The PDK used here is ASAP7 with modified .lib files: the timing, capacitance and power values were changed, while the .lef, .gds and wire RC files are unchanged. All results below are for the modified .lib, and differ from what the original PDK gives.

## src/rtl/vector_seq_control_unit.sv

```systemverilog
// Control unit for the scalar/vector datapath: decodes an instruction into a registered
// control word and expands vector ops into per-lane beats with valid/ready on both sides.
module vector_seq_control_unit #(
    parameter int unsigned LANES        = 4,
    parameter int unsigned VALU_LANES   = 4,
    parameter int unsigned JUMP_BUBBLES = 2
) (
    input  logic                     clk_i,
    input  logic                     rst_ni,
    input  logic                     in_valid_i,
    output logic                     in_ready_o,
    input  logic [1:0]               instruction_type_i,
    input  logic [1:0]               func_i,
    input  logic                     imm_i,
    input  logic                     vector_i,
    output logic                     out_valid_o,
    input  logic                     out_ready_i,
    output logic [15:0]              ctrl_o,
    output logic [$clog2(LANES):0]   lane_idx_o,
    output logic                     lane_last_o,
    output logic                     illegal_o
);

    localparam int unsigned LW = $clog2(LANES) + 1;
    localparam int unsigned BW = (JUMP_BUBBLES > 1) ? $clog2(JUMP_BUBBLES + 1) : 1;

    localparam logic [LW-1:0] VmemLast = LW'(LANES - 1);
    localparam logic [LW-1:0] ValuLast = LW'(LANES - VALU_LANES);
    localparam logic [LW-1:0] ValuStep = LW'(VALU_LANES);
    localparam logic [LW-1:0] OneStep  = LW'(1);
    localparam logic [BW-1:0] BubLast  = (JUMP_BUBBLES > 0) ? BW'(JUMP_BUBBLES - 1) : '0;

    // Control word bit positions
    localparam int unsigned CJumpI     = 0;
    localparam int unsigned CJumpCI    = 1;
    localparam int unsigned CJumpCD    = 2;
    localparam int unsigned CMemToReg  = 3;
    localparam int unsigned CMemWrite  = 4;
    localparam int unsigned CImmSrc    = 5;
    localparam int unsigned CVectorOp  = 6;
    localparam int unsigned CAluSrc1   = 7;
    localparam int unsigned CAluSrc2   = 8;
    localparam int unsigned CRegVWrite = 9;
    localparam int unsigned CRegSWrite = 10;

    typedef enum logic [1:0] {
        StIdle,
        StBeat,
        StBubble
    } state_e;

    state_e          state_q, state_d;
    logic [15:0]     ctrl_q, ctrl_d;
    logic [LW-1:0]   lane_idx_q, lane_idx_d;
    logic [LW-1:0]   last_idx_q, last_idx_d;
    logic [LW-1:0]   step_q, step_d;
    logic            lane_last_q, lane_last_d;
    logic            illegal_q, illegal_d;
    logic [BW-1:0]   bub_q, bub_d;

    logic [15:0]     dec_ctrl;
    logic            dec_illegal;
    logic [LW-1:0]   dec_last;
    logic [LW-1:0]   dec_step;
    logic [LW-1:0]   lane_nxt;
    logic            jump_q;
    logic            accept;

    // Instruction decode
    always_comb begin
        dec_ctrl    = '0;
        dec_illegal = 1'b0;
        dec_last    = '0;
        dec_step    = OneStep;
        unique case (instruction_type_i)
            2'b00: begin
                if (func_i == 2'b00 && !imm_i) begin
                    dec_ctrl[CJumpCI] = 1'b1;
                    dec_ctrl[CImmSrc] = 1'b1;
                    dec_ctrl[12:11]   = 2'b11;
                end else if (func_i == 2'b00 && imm_i) begin
                    dec_ctrl[CJumpI] = 1'b1;
                end else if (func_i == 2'b01 && !imm_i) begin
                    dec_ctrl[CJumpCD] = 1'b1;
                    dec_ctrl[CImmSrc] = 1'b1;
                    dec_ctrl[12:11]   = 2'b11;
                end else begin
                    dec_illegal = 1'b1;
                end
            end
            2'b01: begin
                dec_ctrl[CImmSrc] = 1'b1;
                dec_ctrl[12:11]   = 2'b10;
                if (func_i == 2'b00) begin
                    dec_ctrl[CMemWrite] = 1'b1;
                end
                if (func_i == 2'b01) begin
                    dec_ctrl[CMemToReg] = 1'b1;
                    if (vector_i) begin
                        dec_ctrl[CRegVWrite] = 1'b1;
                    end else begin
                        dec_ctrl[CRegSWrite] = 1'b1;
                    end
                end
                if (vector_i) begin
                    dec_ctrl[CVectorOp] = 1'b1;
                    dec_ctrl[CAluSrc1]  = 1'b1;
                    dec_last            = VmemLast;
                end
            end
            2'b10: begin
                if (imm_i) begin
                    // Immediate ALU forms are always scalar; the vector flag is ignored.
                    dec_ctrl[CRegSWrite] = 1'b1;
                    dec_ctrl[CImmSrc]    = 1'b1;
                    dec_ctrl[12:11]      = 2'b10;
                    dec_ctrl[14:13]      = func_i;
                end else if (vector_i) begin
                    if (func_i != 2'b11) begin
                        dec_ctrl[CRegVWrite] = 1'b1;
                        dec_ctrl[CVectorOp]  = 1'b1;
                        dec_ctrl[CAluSrc1]   = 1'b1;
                        dec_ctrl[CAluSrc2]   = 1'b1;
                        dec_ctrl[12:11]      = 2'b01;
                        dec_ctrl[14:13]      = func_i;
                        dec_last             = ValuLast;
                        dec_step             = ValuStep;
                    end else begin
                        dec_illegal = 1'b1;
                    end
                end else if (!func_i[1]) begin
                    dec_ctrl[CRegSWrite] = 1'b1;
                    dec_ctrl[12:11]      = 2'b01;
                    dec_ctrl[14:13]      = func_i;
                end else begin
                    dec_illegal = 1'b1;
                end
            end
            default: begin
                dec_illegal = 1'b1;
            end
        endcase
    end

    assign jump_q = |ctrl_q[CJumpCD:CJumpI];

    // Sequencer: next state and handshake outputs
    always_comb begin
        state_d     = state_q;
        ctrl_d      = ctrl_q;
        lane_idx_d  = lane_idx_q;
        last_idx_d  = last_idx_q;
        step_d      = step_q;
        lane_last_d = lane_last_q;
        illegal_d   = 1'b0;
        bub_d       = bub_q;
        in_ready_o  = 1'b0;
        out_valid_o = 1'b0;
        accept      = 1'b0;
        lane_nxt    = lane_idx_q + step_q;

        unique case (state_q)
            StIdle: begin
                in_ready_o = 1'b1;
                accept     = in_valid_i;
            end
            StBeat: begin
                out_valid_o = 1'b1;
                in_ready_o  = out_ready_i && lane_last_q && !jump_q;
                if (out_ready_i) begin
                    if (!lane_last_q) begin
                        lane_idx_d  = lane_nxt;
                        lane_last_d = (lane_nxt == last_idx_q);
                    end else if (jump_q && JUMP_BUBBLES > 0) begin
                        state_d = StBubble;
                        bub_d   = '0;
                    end else if (in_valid_i && !jump_q) begin
                        accept = 1'b1;
                    end else begin
                        state_d = StIdle;
                    end
                end
            end
            StBubble: begin
                if (bub_q == BubLast) begin
                    state_d = StIdle;
                end else begin
                    bub_d = bub_q + BW'(1);
                end
            end
            default: begin
                state_d = StIdle;
            end
        endcase

        if (accept) begin
            state_d     = StBeat;
            ctrl_d      = dec_ctrl;
            lane_idx_d  = '0;
            last_idx_d  = dec_last;
            step_d      = dec_step;
            lane_last_d = (dec_last == '0);
            illegal_d   = dec_illegal;
        end
    end

    always_ff @(posedge clk_i or negedge rst_ni) begin
        if (!rst_ni) begin
            state_q     <= StIdle;
            ctrl_q      <= '0;
            lane_idx_q  <= '0;
            last_idx_q  <= '0;
            step_q      <= OneStep;
            lane_last_q <= 1'b0;
            illegal_q   <= 1'b0;
            bub_q       <= '0;
        end else begin
            state_q     <= state_d;
            ctrl_q      <= ctrl_d;
            lane_idx_q  <= lane_idx_d;
            last_idx_q  <= last_idx_d;
            step_q      <= step_d;
            lane_last_q <= lane_last_d;
            illegal_q   <= illegal_d;
            bub_q       <= bub_d;
        end
    end

    assign ctrl_o      = ctrl_q;
    assign lane_idx_o  = lane_idx_q;
    assign lane_last_o = lane_last_q;
    assign illegal_o   = illegal_q;

endmodule

```

## config.mk

```make
export PLATFORM = asap7
export DESIGN_NAME = vector_seq_control_unit
export DESIGN_NICKNAME = d
export VERILOG_FILES = /design/src/rtl/vector_seq_control_unit.sv
export SDC_FILE = /design/constraint.sdc
export NUM_CORES = 1
export LEC_CHECK = 0
export BUFFER_PORTS_ARGS = -buffer_cell BUFx2_ASAP7_75t_R
export CAP_MARGIN = 5
export CORE_MARGIN = 1
export CORE_UTILIZATION = 45
export CORNER = TC
export DETAILED_ROUTE_END_ITERATION = 10
export PLACE_DENSITY = 0.71
export SLEW_MARGIN = 25
export SYNTH_ARGS = -nofsm -noshare
export SYNTH_HDL_FRONTEND = slang
export SYNTH_SLANG_ARGS = --single-unit
export TC_NLDM_LIB_FILES = /design/modified/asap7sc7p5t_AO_RVT_TT_nldm_211120.lib /design/modified/asap7sc7p5t_INVBUF_RVT_TT_nldm_220122.lib /design/modified/asap7sc7p5t_OA_RVT_TT_nldm_211120.lib /design/modified/asap7sc7p5t_SIMPLE_RVT_TT_nldm_211120.lib /design/modified/asap7sc7p5t_SEQ_RVT_TT_nldm_220123.lib
export TNS_END_PERCENT = 5
```

## constraint.sdc

```tcl
# times in ps, capacitances in fF
create_clock -name clk_i -period 280 [get_ports clk_i]
set_input_delay 56 -clock clk_i [delete_from_list [all_inputs] [get_ports clk_i]]
set_output_delay 56 -clock clk_i [all_outputs]
set_load 0.5 [all_outputs]
```

## asap7_excerpts/config.mk

```make
# Some lines of asap7/config.mk
# The design's config.mk overrides what is set with ?=.
export DONT_USE_CELLS          = *x1p*_ASAP7* *xp*_ASAP7*
export DONT_USE_CELLS          += SDF* ICG*
export IO_PLACER_H             ?= M4
export IO_PLACER_V             ?= M5
export PLACE_DENSITY ?= 0.60
export MIN_ROUTING_LAYER       ?= M2
export MIN_CLK_ROUTING_LAYER   ?= M4
export MAX_ROUTING_LAYER       ?= M7
```

## asap7_excerpts/tech.lef

```lef
# Some lines of asap7/lef/asap7_tech_1x_201209.lef
LAYER M2
  TYPE ROUTING ;
  DIRECTION HORIZONTAL ;
  WIDTH 0.018 ;
  PITCH 0.045 0.036 ;
END M2
LAYER M3
  TYPE ROUTING ;
  DIRECTION VERTICAL ;
  PITCH 0.036 ;
  WIDTH 0.018 ;
END M3
LAYER M4
  TYPE ROUTING ;
  DIRECTION HORIZONTAL ;
  PITCH 0.048 ;
  WIDTH 0.024 ;
END M4
LAYER M5
  TYPE ROUTING ;
  DIRECTION VERTICAL ;
  PITCH 0.048 ;
  WIDTH 0.024 ;
END M5
LAYER M6
  TYPE ROUTING ;
  DIRECTION HORIZONTAL ;
  PITCH 0.064 ;
  WIDTH 0.032 ;
END M6
LAYER M7
  TYPE ROUTING ;
  DIRECTION VERTICAL ;
  PITCH 0.064 ;
  WIDTH 0.032 ;
  TYPE ROUTING ;
  DIRECTION VERTICAL ;
END M7
# Some lines of asap7/lef/asap7sc7p5t_28_R_1x_220121a.lef
SITE asap7sc7p5t
  CLASS CORE ;
  SIZE 0.054 BY 0.270 ;
END asap7sc7p5t
```

## asap7_excerpts/setRC.tcl

```tcl
# Some lines of asap7/setRC.tcl
# kohm/um and fF/um, for estimates until the routed wires are extracted.
set_layer_rc -layer M2 -resistance 4.62311E-02 -capacitance 1.84542E-01
set_layer_rc -layer M3 -resistance 3.63251E-02 -capacitance 1.53955E-01
set_layer_rc -layer M4 -resistance 2.03083E-02 -capacitance 1.89434E-01
set_layer_rc -layer M5 -resistance 1.93005E-02 -capacitance 1.71593E-01
set_layer_rc -layer M6 -resistance 1.18619E-02 -capacitance 1.76146E-01
set_layer_rc -layer M7 -resistance 1.25311E-02 -capacitance 1.47030E-01
set_wire_rc -signal -resistance 3.23151E-02 -capacitance 1.73323E-01
set_wire_rc -clock -resistance 5.13971E-02 -capacitance 1.44549E-01
```

## asap7_excerpts/modified/cells.lib

```liberty
/* modified .lib (not the original values) */
/* An excerpt, not the whole library; the values are the modified ones that the flow read. Cells:
   for some kinds of gate, the type with the most total area after synthesis of the first run. Some
   cells of the worst setup path after synthesis of the first run are included. Delay tables are
   given for some arcs of that path, cut to the rows and columns near its slews and loads. Further
   tables are examples, with their first few index points only. All files have the units and
   conditions of the first. Other cells, attributes and tables are omitted. */
/* /design/modified/asap7sc7p5t_AO_RVT_TT_nldm_211120.lib (modified) */
library (asap7sc7p5t_AO_RVT_TT_nldm_211120) {
  delay_model : table_lookup;
  capacitive_load_unit (1,ff);
  leakage_power_unit : "1pW";
  time_unit : "1ps";
  voltage_unit : "1V";
  input_threshold_pct_fall : 50;
  input_threshold_pct_rise : 50;
  nom_voltage : 0.7;
  output_threshold_pct_fall : 50;
  output_threshold_pct_rise : 50;
  slew_lower_threshold_pct_fall : 10;
  slew_lower_threshold_pct_rise : 10;
  slew_upper_threshold_pct_fall : 90;
  slew_upper_threshold_pct_rise : 90;
  lu_table_template (delay_template_7x7_x1) {
    variable_1 : input_net_transition;
    variable_2 : total_output_net_capacitance;
  }
  power_lut_template (power_template_7x7_x1) {
    variable_1 : input_transition_time;
    variable_2 : total_output_net_capacitance;
  }
  cell (AO31x2_ASAP7_75t_R) {
    area : 0.23328;
    pin (Y) {
      direction : output;
      function : "(A1 * A2 * A3) + (B)";
      max_capacitance : 92.16;
      timing () {
        related_pin : "A3";
        timing_sense : positive_unate;
        timing_type : combinational;
        cell_rise (delay_template_7x7_x1) {
          index_1 ("10, 20, 40, 80");
          index_2 ("2.88, 5.76, 11.52");
          values ( \
            "26.7075, 33.2519, 45.407", \
            "28.499, 35.0613, 47.2048", \
            "31.5061, 38.1388, 50.3392", \
            "36.1883, 42.9079, 55.1509" \
          );
        }
      }
    }
    pin (A1) {
      direction : input;
      capacitance : 1.21832;
      rise_capacitance : 1.20503;
      fall_capacitance : 1.21832;
    }
    pin (A2) {
      direction : input;
      capacitance : 1.13403;
      rise_capacitance : 1.13403;
      fall_capacitance : 1.13189;
    }
    pin (A3) {
      direction : input;
      capacitance : 1.12272;
      rise_capacitance : 1.12272;
      fall_capacitance : 1.11959;
    }
    pin (B) {
      direction : input;
      capacitance : 1.00295;
      rise_capacitance : 1.00295;
      fall_capacitance : 1.0016;
    }
  }
  cell (AOI21x1_ASAP7_75t_R) {
    area : 0.11664;
    leakage_power () {
      value : 73.6362;
    }
    pin (Y) {
      direction : output;
      function : "(!A1 * !B) + (!A2 * !B)";
      max_capacitance : 23.04;
      internal_power () {
        related_pin : "B";
        when : "(!A1 * !A2)";
        rise_power (power_template_7x7_x1) {
          index_1 ("5, 10");
          index_2 ("0.36, 0.72");
          values ( \
            "0.180096, 0.182899", \
            "0.176018, 0.179503" \
          );
        }
      }
    }
    pin (A1) {
      direction : input;
      capacitance : 1.22377;
      rise_capacitance : 1.20871;
      fall_capacitance : 1.22377;
    }
    pin (A2) {
      direction : input;
      capacitance : 1.05962;
      rise_capacitance : 1.05962;
      fall_capacitance : 1.05871;
    }
    pin (B) {
      direction : input;
      capacitance : 1.24781;
      rise_capacitance : 1.24781;
      fall_capacitance : 1.24564;
    }
  }
}
/* /design/modified/asap7sc7p5t_INVBUF_RVT_TT_nldm_220122.lib (modified) */
library (asap7sc7p5t_INVBUF_RVT_TT_nldm_211120) {
  lu_table_template (delay_template_7x7_x1) {
    variable_1 : input_net_transition;
    variable_2 : total_output_net_capacitance;
  }
  power_lut_template (power_template_7x7_x1) {
    variable_1 : input_transition_time;
    variable_2 : total_output_net_capacitance;
  }
  cell (BUFx2_ASAP7_75t_R) {
    area : 0.0729;
    leakage_power () {
      value : 68.213;
    }
    pin (Y) {
      direction : output;
      function : "A";
      max_capacitance : 92.16;
    }
    pin (A) {
      direction : input;
      capacitance : 0.59305;
      rise_capacitance : 0.59305;
      fall_capacitance : 0.592995;
    }
  }
  cell (BUFx6f_ASAP7_75t_R) {
    area : 0.1458;
    pin (Y) {
      direction : output;
      function : "A";
      max_capacitance : 184.32;
      timing () {
        related_pin : "A";
        timing_sense : positive_unate;
        timing_type : combinational;
        cell_rise (delay_template_7x7_x1) {
          index_1 ("10, 20, 40");
          index_2 ("2.88, 5.76, 11.52, 23.04");
          values ( \
            "21.3459, 24.4873, 30.0235, 40.3541", \
            "25.6432, 28.7719, 34.285, 44.6064", \
            "32.1234, 35.3479, 40.9217, 51.2946" \
          );
        }
      }
    }
    pin (A) {
      direction : input;
      capacitance : 1.33519;
      rise_capacitance : 1.33388;
      fall_capacitance : 1.33519;
    }
  }
  cell (INVx1_ASAP7_75t_R) {
    area : 0.04374;
    leakage_power () {
      value : 30.1837;
    }
    pin (Y) {
      direction : output;
      function : "!A";
      max_capacitance : 46.08;
      timing () {
        related_pin : "A";
        timing_sense : negative_unate;
        timing_type : combinational;
        cell_rise (delay_template_7x7_x1) {
          index_1 ("5, 10");
          index_2 ("0.72, 1.44, 2.88");
          values ( \
            "8.28858, 11.8095, 18.6906", \
            "10.4392, 13.9391, 20.7755" \
          );
        }
      }
      internal_power () {
        related_pin : "A";
        rise_power (power_template_7x7_x1) {
          index_1 ("5, 10");
          index_2 ("0.72, 1.44, 2.88");
          values ( \
            "0.117929, 0.121014, 0.123099", \
            "0.11275, 0.115661, 0.116552" \
          );
        }
      }
    }
    pin (A) {
      direction : input;
      capacitance : 0.570334;
      rise_capacitance : 0.570334;
      fall_capacitance : 0.570075;
    }
  }
}
/* /design/modified/asap7sc7p5t_OA_RVT_TT_nldm_211120.lib (modified) */
library (asap7sc7p5t_OA_RVT_TT_nldm_211120) {
  lu_table_template (delay_template_7x7_x1) {
    variable_1 : input_net_transition;
    variable_2 : total_output_net_capacitance;
  }
  cell (OA21x2_ASAP7_75t_R) {
    area : 0.10206;
    leakage_power () {
      value : 83.5763;
    }
    pin (Y) {
      direction : output;
      function : "(A1 * B) + (A2 * B)";
      max_capacitance : 92.16;
      timing () {
        related_pin : "A1";
        timing_sense : positive_unate;
        timing_type : combinational;
        cell_rise (delay_template_7x7_x1) {
          index_1 ("5, 10, 20");
          index_2 ("1.44, 2.88");
          values ( \
            "21.2452, 24.9598", \
            "22.7771, 26.4892", \
            "26.1113, 29.767" \
          );
        }
      }
    }
    pin (A1) {
      direction : input;
      capacitance : 0.626793;
      rise_capacitance : 0.618274;
      fall_capacitance : 0.626793;
    }
    pin (A2) {
      direction : input;
      capacitance : 0.660927;
      rise_capacitance : 0.659834;
      fall_capacitance : 0.660927;
    }
    pin (B) {
      direction : input;
      capacitance : 0.647099;
      rise_capacitance : 0.647099;
      fall_capacitance : 0.638575;
    }
  }
}
/* /design/modified/asap7sc7p5t_SIMPLE_RVT_TT_nldm_211120.lib (modified) */
library (asap7sc7p5t_SIMPLE_RVT_TT_nldm_211120) {
  lu_table_template (delay_template_7x7_x1) {
    variable_1 : input_net_transition;
    variable_2 : total_output_net_capacitance;
  }
  cell (AND4x1_ASAP7_75t_R) {
    area : 0.10206;
    leakage_power () {
      value : 61.7256;
    }
    pin (Y) {
      direction : output;
      function : "(A * B * C * D)";
      max_capacitance : 46.08;
    }
    pin (A) {
      direction : input;
      capacitance : 0.618405;
      rise_capacitance : 0.617202;
      fall_capacitance : 0.618405;
    }
    pin (B) {
      direction : input;
      capacitance : 0.574622;
      rise_capacitance : 0.574622;
      fall_capacitance : 0.562816;
    }
    pin (C) {
      direction : input;
      capacitance : 0.571276;
      rise_capacitance : 0.571276;
      fall_capacitance : 0.557534;
    }
    pin (D) {
      direction : input;
      capacitance : 0.59049;
      rise_capacitance : 0.59049;
      fall_capacitance : 0.576994;
    }
  }
  cell (AND5x1_ASAP7_75t_R) {
    area : 0.11664;
    pin (Y) {
      direction : output;
      function : "(A * B * C * D * E)";
      max_capacitance : 368.64;
      timing () {
        related_pin : "C";
        timing_sense : positive_unate;
        timing_type : combinational;
        cell_rise (delay_template_7x7_x1) {
          index_1 ("10, 20, 40");
          index_2 ("5.76, 11.52, 23.04");
          values ( \
            "87.2175, 121.35, 187.563", \
            "90.0322, 124.159, 190.376", \
            "95.2602, 129.419, 195.646" \
          );
        }
      }
    }
    pin (A) {
      direction : input;
      capacitance : 0.536072;
      rise_capacitance : 0.534085;
      fall_capacitance : 0.536072;
    }
    pin (B) {
      direction : input;
      capacitance : 0.486368;
      rise_capacitance : 0.486368;
      fall_capacitance : 0.475259;
    }
    pin (C) {
      direction : input;
      capacitance : 0.485403;
      rise_capacitance : 0.485403;
      fall_capacitance : 0.473081;
    }
    pin (D) {
      direction : input;
      capacitance : 0.4869;
      rise_capacitance : 0.4869;
      fall_capacitance : 0.473478;
    }
    pin (E) {
      direction : input;
      capacitance : 0.525225;
      rise_capacitance : 0.525225;
      fall_capacitance : 0.51076;
    }
  }
  cell (NAND2x1_ASAP7_75t_R) {
    area : 0.08748;
    leakage_power () {
      value : 68.4266;
    }
    pin (Y) {
      direction : output;
      function : "(!A) + (!B)";
      max_capacitance : 46.08;
      timing () {
        related_pin : "A";
        timing_sense : negative_unate;
        timing_type : combinational;
        cell_rise (delay_template_7x7_x1) {
          index_1 ("5, 10, 20");
          index_2 ("0.72, 1.44, 2.88");
          values ( \
            "12.0374, 15.4759, 22.1824", \
            "14.0273, 17.5786, 24.2628", \
            "18.2708, 21.7552, 28.5222" \
          );
        }
      }
    }
    pin (A) {
      direction : input;
      capacitance : 1.00008;
      rise_capacitance : 1.00008;
      fall_capacitance : 0.963511;
    }
    pin (B) {
      direction : input;
      capacitance : 1.00023;
      rise_capacitance : 0.998731;
      fall_capacitance : 1.00023;
    }
  }
  cell (NOR2x1_ASAP7_75t_R) {
    area : 0.08748;
    leakage_power () {
      value : 45.1345;
    }
    pin (Y) {
      direction : output;
      function : "(!A * !B)";
      max_capacitance : 46.08;
      timing () {
        related_pin : "A";
        timing_sense : negative_unate;
        timing_type : combinational;
        cell_rise (delay_template_7x7_x1) {
          index_1 ("5, 10, 20");
          index_2 ("0.72, 1.44, 2.88");
          values ( \
            "10.6356, 13.8507, 20.1845", \
            "12.3586, 15.5991, 21.9659", \
            "15.0944, 18.7002, 25.1011" \
          );
        }
      }
    }
    pin (A) {
      direction : input;
      capacitance : 0.881197;
      rise_capacitance : 0.848094;
      fall_capacitance : 0.881197;
    }
    pin (B) {
      direction : input;
      capacitance : 0.895118;
      rise_capacitance : 0.895118;
      fall_capacitance : 0.892945;
    }
  }
  cell (OR5x1_ASAP7_75t_R) {
    area : 0.11664;
    leakage_power () {
      value : 43.7886;
    }
    pin (Y) {
      direction : output;
      function : "(A) + (B) + (C) + (D) + (E)";
      max_capacitance : 46.08;
      timing () {
        related_pin : "A";
        timing_sense : positive_unate;
        timing_type : combinational;
        cell_rise (delay_template_7x7_x1) {
          index_1 ("5, 10");
          index_2 ("0.72, 1.44");
          values ( \
            "21.3383, 25.5136", \
            "23.572, 27.7144" \
          );
        }
      }
    }
    pin (A) {
      direction : input;
      capacitance : 0.516661;
      rise_capacitance : 0.516661;
      fall_capacitance : 0.515297;
    }
    pin (B) {
      direction : input;
      capacitance : 0.469667;
      rise_capacitance : 0.458156;
      fall_capacitance : 0.469667;
    }
    pin (C) {
      direction : input;
      capacitance : 0.468006;
      rise_capacitance : 0.456165;
      fall_capacitance : 0.468006;
    }
    pin (D) {
      direction : input;
      capacitance : 0.468636;
      rise_capacitance : 0.457041;
      fall_capacitance : 0.468636;
    }
    pin (E) {
      direction : input;
      capacitance : 0.505944;
      rise_capacitance : 0.493509;
      fall_capacitance : 0.505944;
    }
  }
  cell (TIEHIx1_ASAP7_75t_R) {
    area : 0.04374;
    leakage_power () {
      value : 0.429648;
    }
    pin (H) {
      direction : output;
      function : "1";
    }
  }
  cell (XNOR2x2_ASAP7_75t_R) {
    area : 0.16038;
    leakage_power () {
      value : 125.365;
    }
    pin (Y) {
      direction : output;
      function : "(A * B) + (!A * !B)";
      max_capacitance : 92.16;
      timing () {
        related_pin : "A";
        timing_sense : positive_unate;
        timing_type : combinational;
        when : "B";
        cell_rise (delay_template_7x7_x1) {
          index_1 ("5, 10, 20");
          index_2 ("1.44, 2.88");
          values ( \
            "22.1207, 25.8538", \
            "23.287, 27.0197", \
            "25.5579, 29.2783" \
          );
        }
      }
    }
    pin (A) {
      direction : input;
      capacitance : 0.865663;
      rise_capacitance : 0.86187;
      fall_capacitance : 0.865663;
    }
    pin (B) {
      direction : input;
      capacitance : 0.83691;
      rise_capacitance : 0.83691;
      fall_capacitance : 0.743835;
    }
  }
}
/* /design/modified/asap7sc7p5t_SEQ_RVT_TT_nldm_220123.lib (modified) */
library (asap7sc7p5t_SEQ_RVT_TT_nldm_220123) {
  lu_table_template (delay_template_7x7) {
    variable_1 : input_net_transition;
    variable_2 : total_output_net_capacitance;
  }
  power_lut_template (passive_power_template_7x1) {
    variable_1 : input_transition_time;
  }
  cell (DFFASRHQNx1_ASAP7_75t_R) {
    area : 0.37908;
    leakage_power () {
      value : 219.302;
    }
    pin (QN) {
      direction : output;
      function : "IQN";
      max_capacitance : 46.08;
      timing () {
        related_pin : "CLK";
        timing_sense : non_unate;
        timing_type : rising_edge;
        cell_rise (delay_template_7x7) {
          index_1 ("5, 10");
          index_2 ("1.44, 2.88, 5.76");
          values ( \
            "59.861, 68.9017, 83.8552", \
            "61.6873, 70.7342, 85.6887" \
          );
        }
      }
    }
    pin (CLK) {
      direction : input;
      capacitance : 0.486044;
      rise_capacitance : 0.486044;
      fall_capacitance : 0.484151;
      internal_power () {
        when : "(!D * !RESETN * !SETN * !QN)";
        rise_power (passive_power_template_7x1) {
          index_1 ("5, 10");
          values ( \
            "0.304396, 0.301083" \
          );
        }
      }
    }
    pin (D) {
      direction : input;
      capacitance : 0.589763;
      rise_capacitance : 0.589763;
      fall_capacitance : 0.586693;
    }
    pin (RESETN) {
      direction : input;
      capacitance : 0.776779;
      rise_capacitance : 0.776779;
      fall_capacitance : 0.77419;
    }
    pin (SETN) {
      direction : input;
      capacitance : 1.13342;
      rise_capacitance : 1.1311;
      fall_capacitance : 1.13342;
    }
    ff (IQN,IQNN) {
      clear : "!SETN";
      clocked_on : "CLK";
      next_state : "!D";
      preset : "!RESETN";
    }
  }
}
```

(results with the modified .lib)
# Use of the excerpt's cells after synthesis of the first run
# synth_cell_usage
cell_type	count	area_um2
DFFASRHQNx1	24	9.098
INVx1	31	1.356
AOI21x1	8	0.933
AND4x1	9	0.919
AND5x1	7	0.816
OR5x1	7	0.816
OA21x2	7	0.714
AO31x2	3	0.700
BUFx2	8	0.583
XNOR2x2	3	0.481
NAND2x1	4	0.350
NOR2x1	4	0.350
BUFx6f	2	0.292
TIEHIx1	1	0.044
types not in the excerpt (22)	46	4.870
all cells	164	22.322

# Worst setup path after synthesis of the first run, arc by arc
# No wires, ideal clock.
# synth_path_start
kind	register to register
launch_clk_at_ps	0.0
# synth_path_arcs
cell_type	arc	edges	input_slew_ps	load_fF	arc_delay_ps	t_out_ps
DFFASRHQNx1	CLK to QN	rise to rise	0.0	3.70	71.3	71.3
AND3x1	A to Y	rise to rise	48.9	1.62	53.7	125.0
AO31x2	A3 to Y	rise to rise	30.7	2.91	30.2	155.2
BUFx6f	A to Y	rise to rise	20.6	6.07	29.3	184.5
AND5x1	C to Y	rise to rise	17.4	0.62	58.9	243.3
AO21x2	B to Y	rise to rise	23.5	0.59	20.2	263.6
# synth_path_end
t_arrival_ps	263.6
required_ps	260.0
setup_slack_ps	-3.5

(results with the modified .lib)
==> impl_results.md, run 1 <==
- First-pass GRT wire length: 721 um
- Total gr overflow: 0
- Worst reg2reg endpoint: ctrl_o[13]
- Worst Skew: 6.91 ps
- Die W: 9.04 um
- Fmax: 3.07 GHz
- Port Buffers: 31
- DR DRC count: 0
- P&R area growth vs syn: 31.4%
- CORE AREA: 47.0 um2
- Placed Cells: 275
- Status: finished, violations left
- GPL Wtd Cong: 0.505
- DR iter-0 viols: 32
- Clk buf depth: 2
- CP Launch Type: flip-flop
- Non-Filler Instances: 285
- N_diodes: 0
- Via count: 1733
- Worst path slowest cell: DFFASRHQNx1
- Total GRT Usage: 6.92%
- Worst-case reg-to-reg path depth: 6
- # H-tree levels: 1
- Failing checks: setup timing
- Syn Area/Cell: 0.136 um2
- Synthesized area: 22.3 um2
- Pwr Total: 0.537 mW
- Max incr delay on CP: 75 ps
- Crit path required time: 224 ps
- Netlist cell types: 36
- Worst path bufs/invs: 1
- Root buffer cell: BUFx2
- DIE AREA: 81.8 um2
- CP Cell Sequence: AND3x1 > AO31x2 > AND2x2 > BUFx3
- Slew margin rel.: 54.7%
- Nets: 246
- VDD IR max: 3.89 mV
- Arrival time of the worst setup path: 270 ps
- Num CTS Buffers: 3
- Primary FF master, synth: DFFASRHQNx1
- Largest net degree at the start of global routing: 25
- Clock transition at path regs: 55 ps
- Gate Count Post-Synth: 164
- Hold_buf cts: 0
- TritonRoute pass-1 iters: 2
- Worst-Margin Slew: 145 ps
- Finish-stage setup viols: 21
- Synth Warn #: 1
- Die height: 9.04 um
- Final hold violations: 0
- Final Util: 62.4%
- CP delay by family, top: simple AND/OR/NAND/NOR gates
- Commonest non-fill, non-tap cell in the layout: BUFx2
- I/O Pins: 33
- Worst r2r src: ctrl_o[1]
- Fillers: 264
- Worst setup EP type: output pin
- Vias in the first global route: 1670
- Final Max Slew Viols: 0
- Vias per cell: 6.08
- Max-cap viol count: 0
- Drt wl/cell: 1.51 um
- Post-route minimum period: 326 ps
- Hold Crit Class: in -> async
- Setup ws final: -45.6 ps
- # rows: 25
- Clk Latency, worst-skew pair: 67 ps
- #FFs+latches synth: 24
- Share of layout cells above drive strength 1: 40.9%
- Leakage power figure: 12.5 nW
- Most frequent cells in the layout: BUFx2 (29), INVx1 (27), DFFASRHQNx1 (24), TIEHIx1 (24), BUFx3 (23)
- Routed WL: 431 um
- CTS sink count: 24
- Remaining antenna violation count after routing: 0
- Critical Path Fanout Max: 2
- Sequential share of the synthesized area: 40.8%
- Starting Density: 47.5%
- FFs w/ async S/R, synth: 100%
- PwrDens: 18300 mW/mm2
- CTS tree: built
- HPWL Detailed: 343 um
- Reg2reg setup slack: -19 ps
- RSZ-0062 raised after global routing: true
- Tcrit/Tclk final: 116%
- Setup CP Type: reg -> out
-- synthesized netlist by cell type, types with 2 or more instances --
cell         instances  area (um2)
NOR2x1               4       0.350
DFFASRHQNx1         24        9.10
BUFx6f               2       0.292
AO31x2               3       0.700
AND3x1               5       0.437
AND4x1               9       0.919
AO21x1               8       0.700
XNOR2x2              3       0.481
BUFx2                8       0.583
AOI21x1              8       0.933
OR5x1                7       0.816
OA211x2              3       0.350
BUFx3                3       0.262
INVx1               31        1.36
NAND2x1              4       0.350
AND2x2               5       0.437
AND5x1               7       0.816
AO21x2               2       0.204
OA31x2               2       0.437
OR4x1                3       0.306
OR3x1                2       0.175
OA21x2               7       0.714
-- worst reg2reg max path, delay by kind of cell (launching register included) --
family | cells | stage delay (ps)
AND/OR/NAND/NOR | 2 | 112
flip-flops | 1 | 75
AO/OA/AOI/OAI | 2 | 48
buffers and inverters | 2 | 51
-- sequential cells by signal (all words and copies together) (netlist names) --
signal / cells
state_q: 2
step_q: 1
bub_q: 2
last_idx_q: 1
lane_idx_o: 3
ctrl_o: 13
illegal_o: 1
lane_last_o: 1
-- routing by layer --
layer	wire length (um)	GRT usage, %	part of all wire [%]
M7	0	0	0
M6	0	0	0
M4	26	1.35	6.0
M5	15	2.51	3.5
M3	222	14.6	52
M2	167	15.0	39
-- layout make-up --
cell class                 instances  area (um2)  share of cell area, %
inverter                          33        1.56                   5.32
timing repair buffer              58        5.22                   17.8
tap                               50        1.46                   4.97
tie                               25        1.09                   3.73
multi-input combinational         91        10.5                   35.8
sequential                        24        9.10                   31.0
clock buffer                       4       0.394                   1.34
-- logic make-up (layout without fill, tap and decap cells) --
| group | Yosys count | count (layout) | synth area share [%] |
|---|---|---|---|
| and+or+nand+nor | 50 | 50 | 23.0 |
| other | 2 | 25 | 0.392 |
| AOI/OAI and AO/OA | 37 | 37 | 20.7 |
| buffers and inverters | 47 | 95 | 12.3 |
| DFF | 24 | 24 | 40.8 |
| xor gates and xnor gates | 4 | 4 | 2.87 |
-- how the worst max path moves through the flow --
| stage | start | endpoint | slack, ps | cells after the start |
|---|---|---|---|---|
| after floorplan | ctrl_o[2] | ctrl_o[11] | -3 | 5 |
| after global placement | ctrl_o[2] | in_ready_o | 5 | 4 |
| after detailed placement | ctrl_o[2] | lane_idx_o[0] | 1 | 5 |
| after CTS | ctrl_o[0] | in_ready_o | -48 | 4 |
| after global routing | ctrl_o[1] | in_ready_o | -53 | 4 |
| final | ctrl_o[1] | in_ready_o | -46 | 4 |
-- where the power goes --
group | switching (mW) | leakage [nW] | internal (mW)
combinational | 0.151 | 9.29 | 0.147
sequential | 0.0275 | 3.02 | 0.164
clock | 0.0311 | 0.222 | 0.0166
total | 0.210 | 12.5 | 0.328
-- metrics by stage --
step	setup TNS [ps]	setup slack (ps)	cell area (um2)	hold WS, ps
2_1_floorplan	-5.08	-2.92	23.3	27.7
3_3_place_gp	0	4.90	27.8	61.9
3_5_place_dp	0	1.38	27.8	62.3
4_1_cts	-153	-47.9	28.9	8.40
5_1_grt	-447	-53.0	29.3	8.35
6_report	-275	-45.6	29.3	5.89
-- what timing repair did --
item	in CTS	in global routing
setup buffers	5	1
pin swaps	8	5
endpoints found under the setup margin	9	23
gates resized for setup	6	13
Power figures use the tool's default switching activity.
==> run 2, diff against run 1 <==
--- a/config.mk
+++ b/config.mk
@@ -7,6 +7,7 @@
 export LEC_CHECK = 0
 export BUFFER_PORTS_ARGS = -buffer_cell BUFx2_ASAP7_75t_R
 export CAP_MARGIN = 5
+export CORE_ASPECT_RATIO = 1.4
 export CORE_MARGIN = 1
 export CORE_UTILIZATION = 45
 export CORNER = TC
(results with the modified .lib)
==> run 2 against run 1 <==
The flow still finishes with violations (setup timing); clock-buffer cell count is the same; design area shrank 0.85%; register-to-register slack lost 3 ps; clock power grew 1%; via count shrank 0.81%; combinational power shrank 5%; final cell count grew 2.5%; worst setup slack lost 5.0 ps; worst hold slack lost 0.48 ps; power shrank 2.4%; critical path depth is the same; sequential cell count is the same.
==> impl_results.md, run 2 (synthesized netlist as in run 1, its figures left out) <==
- Fmax: 3.02 GHz
- PwrDens: 18000 mW/mm2
- Nets: 243
- Reg2reg setup slack: -22 ps
- Commonest non-fill, non-tap cell in the layout: BUFx2
- Worst r2r src: ctrl_o[2]
- P&R area growth vs syn: 30.2%
- Placed Cells: 284
- Register area: 9.10 um2
- Remaining antenna violation count after routing: 0
- Worst-Margin Slew: 141 ps
- Comb pwr share: 53.9%
- CP startpoint: ctrl_o[2]
- Sequential Power Share: 36.9%
- Failing checks: setup timing
- Pint: 0.316 mW
- DR DRC count: 0
- Critical Path Fanout Max: 2
- RSZ-0062 raised after global routing: true
- First-pass GRT wire length: 719 um
- Max reg flops: 13
- Setup ws final: -50.6 ps
- Routed M3 length: 237 um
- Starting Density: 46.8%
- Non-Filler Instances: 292
- Worst Skew: 7.48 ps
- Max-cap viol count: 0
- Final hold violations: 0
- Hold Crit Class: in -> async
- Num CTS Buffers: 3
- I/O Pins: 33
- CTS sink count: 24
- Multi-input logic area: 10.6 um2
- # H-tree levels: 1
- Total GRT Usage: 6.82%
- Clk pwr share: 9.2%
- Drt wl/cell: 1.51 um
- Sw frac: 39.7%
- M4 wire length: 35 um
- Largest net degree at the start of global routing: 25
- GPL Wtd Cong: 0.486
- Post-route minimum period: 331 ps
- Finish-stage setup viols: 25
- Setup CP Type: reg -> out
- DIE AREA: 82.2 um2
- Vias per cell: 5.89
- Root buffer cell: BUFx2
- P_sw: 0.208 mW
- Leakage power figure: 12.0 nW
- Port Buffers: 31
- Tcrit/Tclk final: 118%
- Top Metal Used: M5
- Max incr delay on CP: 78 ps
- Pwr Total: 0.524 mW
- DRT M2 WL: 155 um
- CP Cell Sequence: AND3x1 > AO31x2 > AND2x4 > BUFx3
- Worst setup EP type: output pin
- Vias in the first global route: 1630
- Routed WL: 442 um
- CORE AREA: 47.7 um2
- Final Max Slew Viols: 0
- # rows: 30
- Most frequent cells in the layout: BUFx2 (30), INVx1 (29), DFFASRHQNx1 (24), TIEHIx1 (24), BUFx3 (24)
- CTS tree: built
- Share of layout cells above drive strength 1: 39.2%
- Worst path slowest cell: DFFASRHQNx1
- TritonRoute pass-1 iters: 4
- N_diodes: 0
- Die height: 10.3 um
- Setup WS pre-CTS: -1.21 ps
- Slew margin rel.: 56.0%
- Status: finished, violations left
- DR iter-0 viols: 35
- HPWL Detailed: 354 um
- Clock transition at path regs: 56 ps
- Via count: 1719
- CP Launch Type: flip-flop
- VDD IR max: 7.80 mV
- Die W: 7.95 um
- Arrival time of the worst setup path: 275 ps
- Clk Latency, worst-skew pair: 68 ps
- Fillers: 283
- Total gr overflow: 0
- Crit path required time: 224 ps
- Clk buf depth: 2
## run 2: final timing paths
kind | end | cells after the start
worst max-delay path | in_ready_o | 4
worst min-delay path | state_q[1] | 1
worst max register to register | lane_idx_o[2] | 5
worst min register to register | ctrl_o[3] | 1
max in group asynchronous | step_q[0] | 1
min in group clk_i | illegal_o | 3
## run 2: worst max-delay path: cells and delay by family, from the launching register on
kind	cells	cell delay, ps
buffers and inverters	1	21
AND/OR/NAND/NOR	2	78
AO/OA/AOI/OAI	1	30
flip-flops	1	78
## run 2: final cells by class
cell class	count	area share, %
clock buffers	4	1.35
inverters	33	5.27
tie cells	25	3.76
repair buffers	55	16.0
well taps	60	6.02
flip-flops and latches	24	31.3
multi-input cells	91	36.3
## run 2: power by group through the flow
stage / logic [mW] / clock network (mW) / registers [mW]
3_5_place_dp: 0.252 / 0 / 0.201
3_3_place_gp: 0.251 / 0 / 0.200
2_1_floorplan: 0.180 / 0 / 0.198
6_report: 0.282 / 0.0484 / 0.193
4_1_cts: 0.284 / 0.0493 / 0.193
5_1_grt: 0.297 / 0.0518 / 0.196
## run 2: timing repair
item,CTS,global route
hold buffers,0,0
gates resized for setup,12,1
setup buffers,4,0
endpoints found under the setup margin,17,28
pin swaps,10,0
## run 2: per-stage QoR
step	hold slack (ps)	util, %	TNS [ps]	instance area [um2]
global placement	62.8	58.4	0	27.8
floorplan	27.7	-	-5.08	23.3
CTS	7.01	60.9	-274	29.1
global route	5.75	61.0	-512	29.1
finish	5.41	61.0	-331	29.1
detailed placement	62.6	58.4	-1.71	27.8
## run 2: routing by layer
| layer | up-vias | global-route usage [%] |
|---|---|---|
| M3 | 80 | 14.7 |
| M1 | 679 | - |
| M7 | - | 0 |
| M2 | 940 | 14.3 |
| M4 | 20 | 2.01 |
| M6 | 0 | 0 |
| M5 | 0 | 1.95 |
==> run 3, diff against run 2 <==
--- a/config.mk
+++ b/config.mk
@@ -9,10 +9,9 @@
 export CAP_MARGIN = 5
 export CORE_ASPECT_RATIO = 1.4
 export CORE_MARGIN = 1
-export CORE_UTILIZATION = 45
+export CORE_UTILIZATION = 35
 export CORNER = TC
 export DETAILED_ROUTE_END_ITERATION = 10
-export PLACE_DENSITY = 0.71
 export SLEW_MARGIN = 25
 export SYNTH_ARGS = -nofsm -noshare
 export SYNTH_HDL_FRONTEND = slang
(results with the modified .lib)
==> run 3 against run 2 <==
Critical path depth stayed put; final cell count is 3.4% higher; the flow still finishes with violations (setup timing); clock power is 11% lower; combinational power hardly changed; global-route usage is 1.1 points lower; sequential power hardly changed; utilization is 13 points lower; largest cell class unchanged; sequential share of layout area is 0.37 points lower; largest power group unchanged; critical endpoint unchanged.
==> impl_results.md, run 3 (synthesized netlist as in run 1, its figures left out) <==
- Fmax: 3.05 GHz
- Vias per cell: 5.75
- DR iter-0 viols: 27
- Nets: 245
- Num CTS Buffers: 3
- Post-route minimum period: 328 ps
- N_diodes: 0
- GPL Wtd Cong: 0.495
- Crit path required time: 224 ps
- Pwr Total: 0.520 mW
- VDD IR max: 3.96 mV
- Critical Path Fanout Max: 2
- # H-tree levels: 1
- Most frequent cells in the layout: BUFx2 (31), INVx1 (29), DFFASRHQNx1 (24), TIEHIx1 (24), BUFx3 (24)
- Total GRT Usage: 5.68%
- Setup CP Type: reg -> out
- Clk buf depth: 2
- Drt wl/cell: 1.50 um
- CTS tree: built
- Commonest non-fill, non-tap cell in the layout: BUFx2
- First-pass GRT wire length: 735 um
- Die height: 11.4 um
- Post-placement cell area: 28.3 um2
- Slew margin rel.: 54.6%
- Tcrit/Tclk final: 117%
- Share of layout cells above drive strength 1: 39.7%
- TritonRoute pass-1 iters: 2
- Routed WL: 452 um
- Max-cap viol count: 0
- Total gr overflow: 0
- Die W: 8.75 um
- HPWL Detailed: 362 um
- Worst setup EP type: output pin
- CP Launch Type: flip-flop
- Starting Density: 36.3%
- M3 Use GR: 12.3%
- CP Cell Sequence: AND3x1 > AO31x2 > AND2x4 > BUFx3
- Finish-stage setup viols: 17
- Setup ws final: -47.8 ps
- Worst path slowest cell: DFFASRHQNx1
- Worst Skew: 6.12 ps
- RSZ-0062 raised after global routing: true
- M2 usage: 11.4%
- Hold_buf cts: 0
- Sum Neg Setup Slack: -183 ps
- Arrival time of the worst setup path: 272 ps
- # rows: 34
- Failing checks: setup timing
- Via count: 1735
- I/O Pins: 33
- Max incr delay on CP: 76 ps
- Final hold violations: 0
- Final Cell Area: 29.4 um2
- Max reg flops: 13
- Status: finished, violations left
- Root buffer cell: BUFx2
- Leakage power figure: 12.2 nW
- DIE AREA: 100 um2
- Most Crowded Layer GR: M3
- Largest net degree at the start of global routing: 25
- Hold Crit Class: in -> async
- CORE AREA: 61.5 um2
- Worst-Margin Slew: 145 ps
- PwrDens: 17700 mW/mm2
- Final Max Slew Viols: 0
- DR DRC count: 0
- Remaining antenna violation count after routing: 0
- Fillers: 341
- M4 usage: 1.31%
- Clk Latency, worst-skew pair: 68 ps
- Port Buffers: 31
- CTS sink count: 24
- P&R area growth vs syn: 31.8%
- Clock transition at path regs: 57 ps
- Vias in the first global route: 1655
-- run 3: cell types whose count changed in the layout (fill, tap and decap cells not counted), sizes merged --
cell	delta
BUF	+1
INV	+1
-- run 3: what timing repair did --
action | CTS | global route
cloned | 0 | 0
endpoints found under the setup margin | 16 | 25
resized for setup | 12 | 1
endpoints found under the hold margin | 0 | 0
setup buffers | 4 | 0
pin swaps | 7 | 2
-- run 3: final cells by class --
type                    instances  area [um2]  area share, %
clock buffers                   3       0.219          0.743
clock inverters                 1      0.0875          0.297
inverters                      33        1.52           5.15
multi-input cells              91        10.6           35.9
flip-flops and latches         24        9.10           30.9
well taps                      68        1.98           6.74
tie cells                      25        1.09           3.72
repair buffers                 57        4.87           16.6
-- run 3: critical path: cells and delay by family (launching register included) --
kind                   cells  cell delay (ps)
and+or+nand+nor            2               78
DFF                        1               76
AOI/OAI and AO/OA          1               28
buffers and inverters      1               21
-- run 3: path summary, 6_finish.rpt --
kind	to	cells after the start	startpoint	slack (ps)
min in group clk_i	illegal_o	3	instruction_type_i[0]	22
hold reg to reg	ctrl_o[3]	1	ctrl_o[3]	61
setup reg to reg	ctrl_o[13]	5	ctrl_o[2]	-11
max in group asynchronous	step_q[0]	1	rst_ni	203
hold / removal	lane_idx_o[2]	1	rst_ni	6
setup / recovery	in_ready_o	4	ctrl_o[2]	-48
-- run 3: routing by layer --
metal  routed length (um)  part of all wire, %  up-vias
M1                      -                    -      683
M2                    162                   36      956
M3                    245                   54       73
M4                     25                  5.5       23
M5                     19                  4.2        0
M6                      0                    0        0
M7                      0                    0        -
-- run 3: through the flow --
stage / setup slack [ps] / utilization (%) / instances / hold WS (ps)
after floorplan: -2.92 / - / 187 / 27.7
after global placement: 0.578 / 46.0 / 294 / 62.0
after detailed placement: -2.23 / 46.0 / 294 / 62.7
after CTS: -49.9 / 47.8 / 302 / 6.37
after global routing: -58.2 / 47.9 / 302 / 6.59
final: -47.8 / 47.9 / 302 / 6.00
-- run 3: power by group --
part / switching (mW) / internal, mW
combinational: 0.146 / 0.138
sequential: 0.0283 / 0.164
clock: 0.0334 / 0.00984
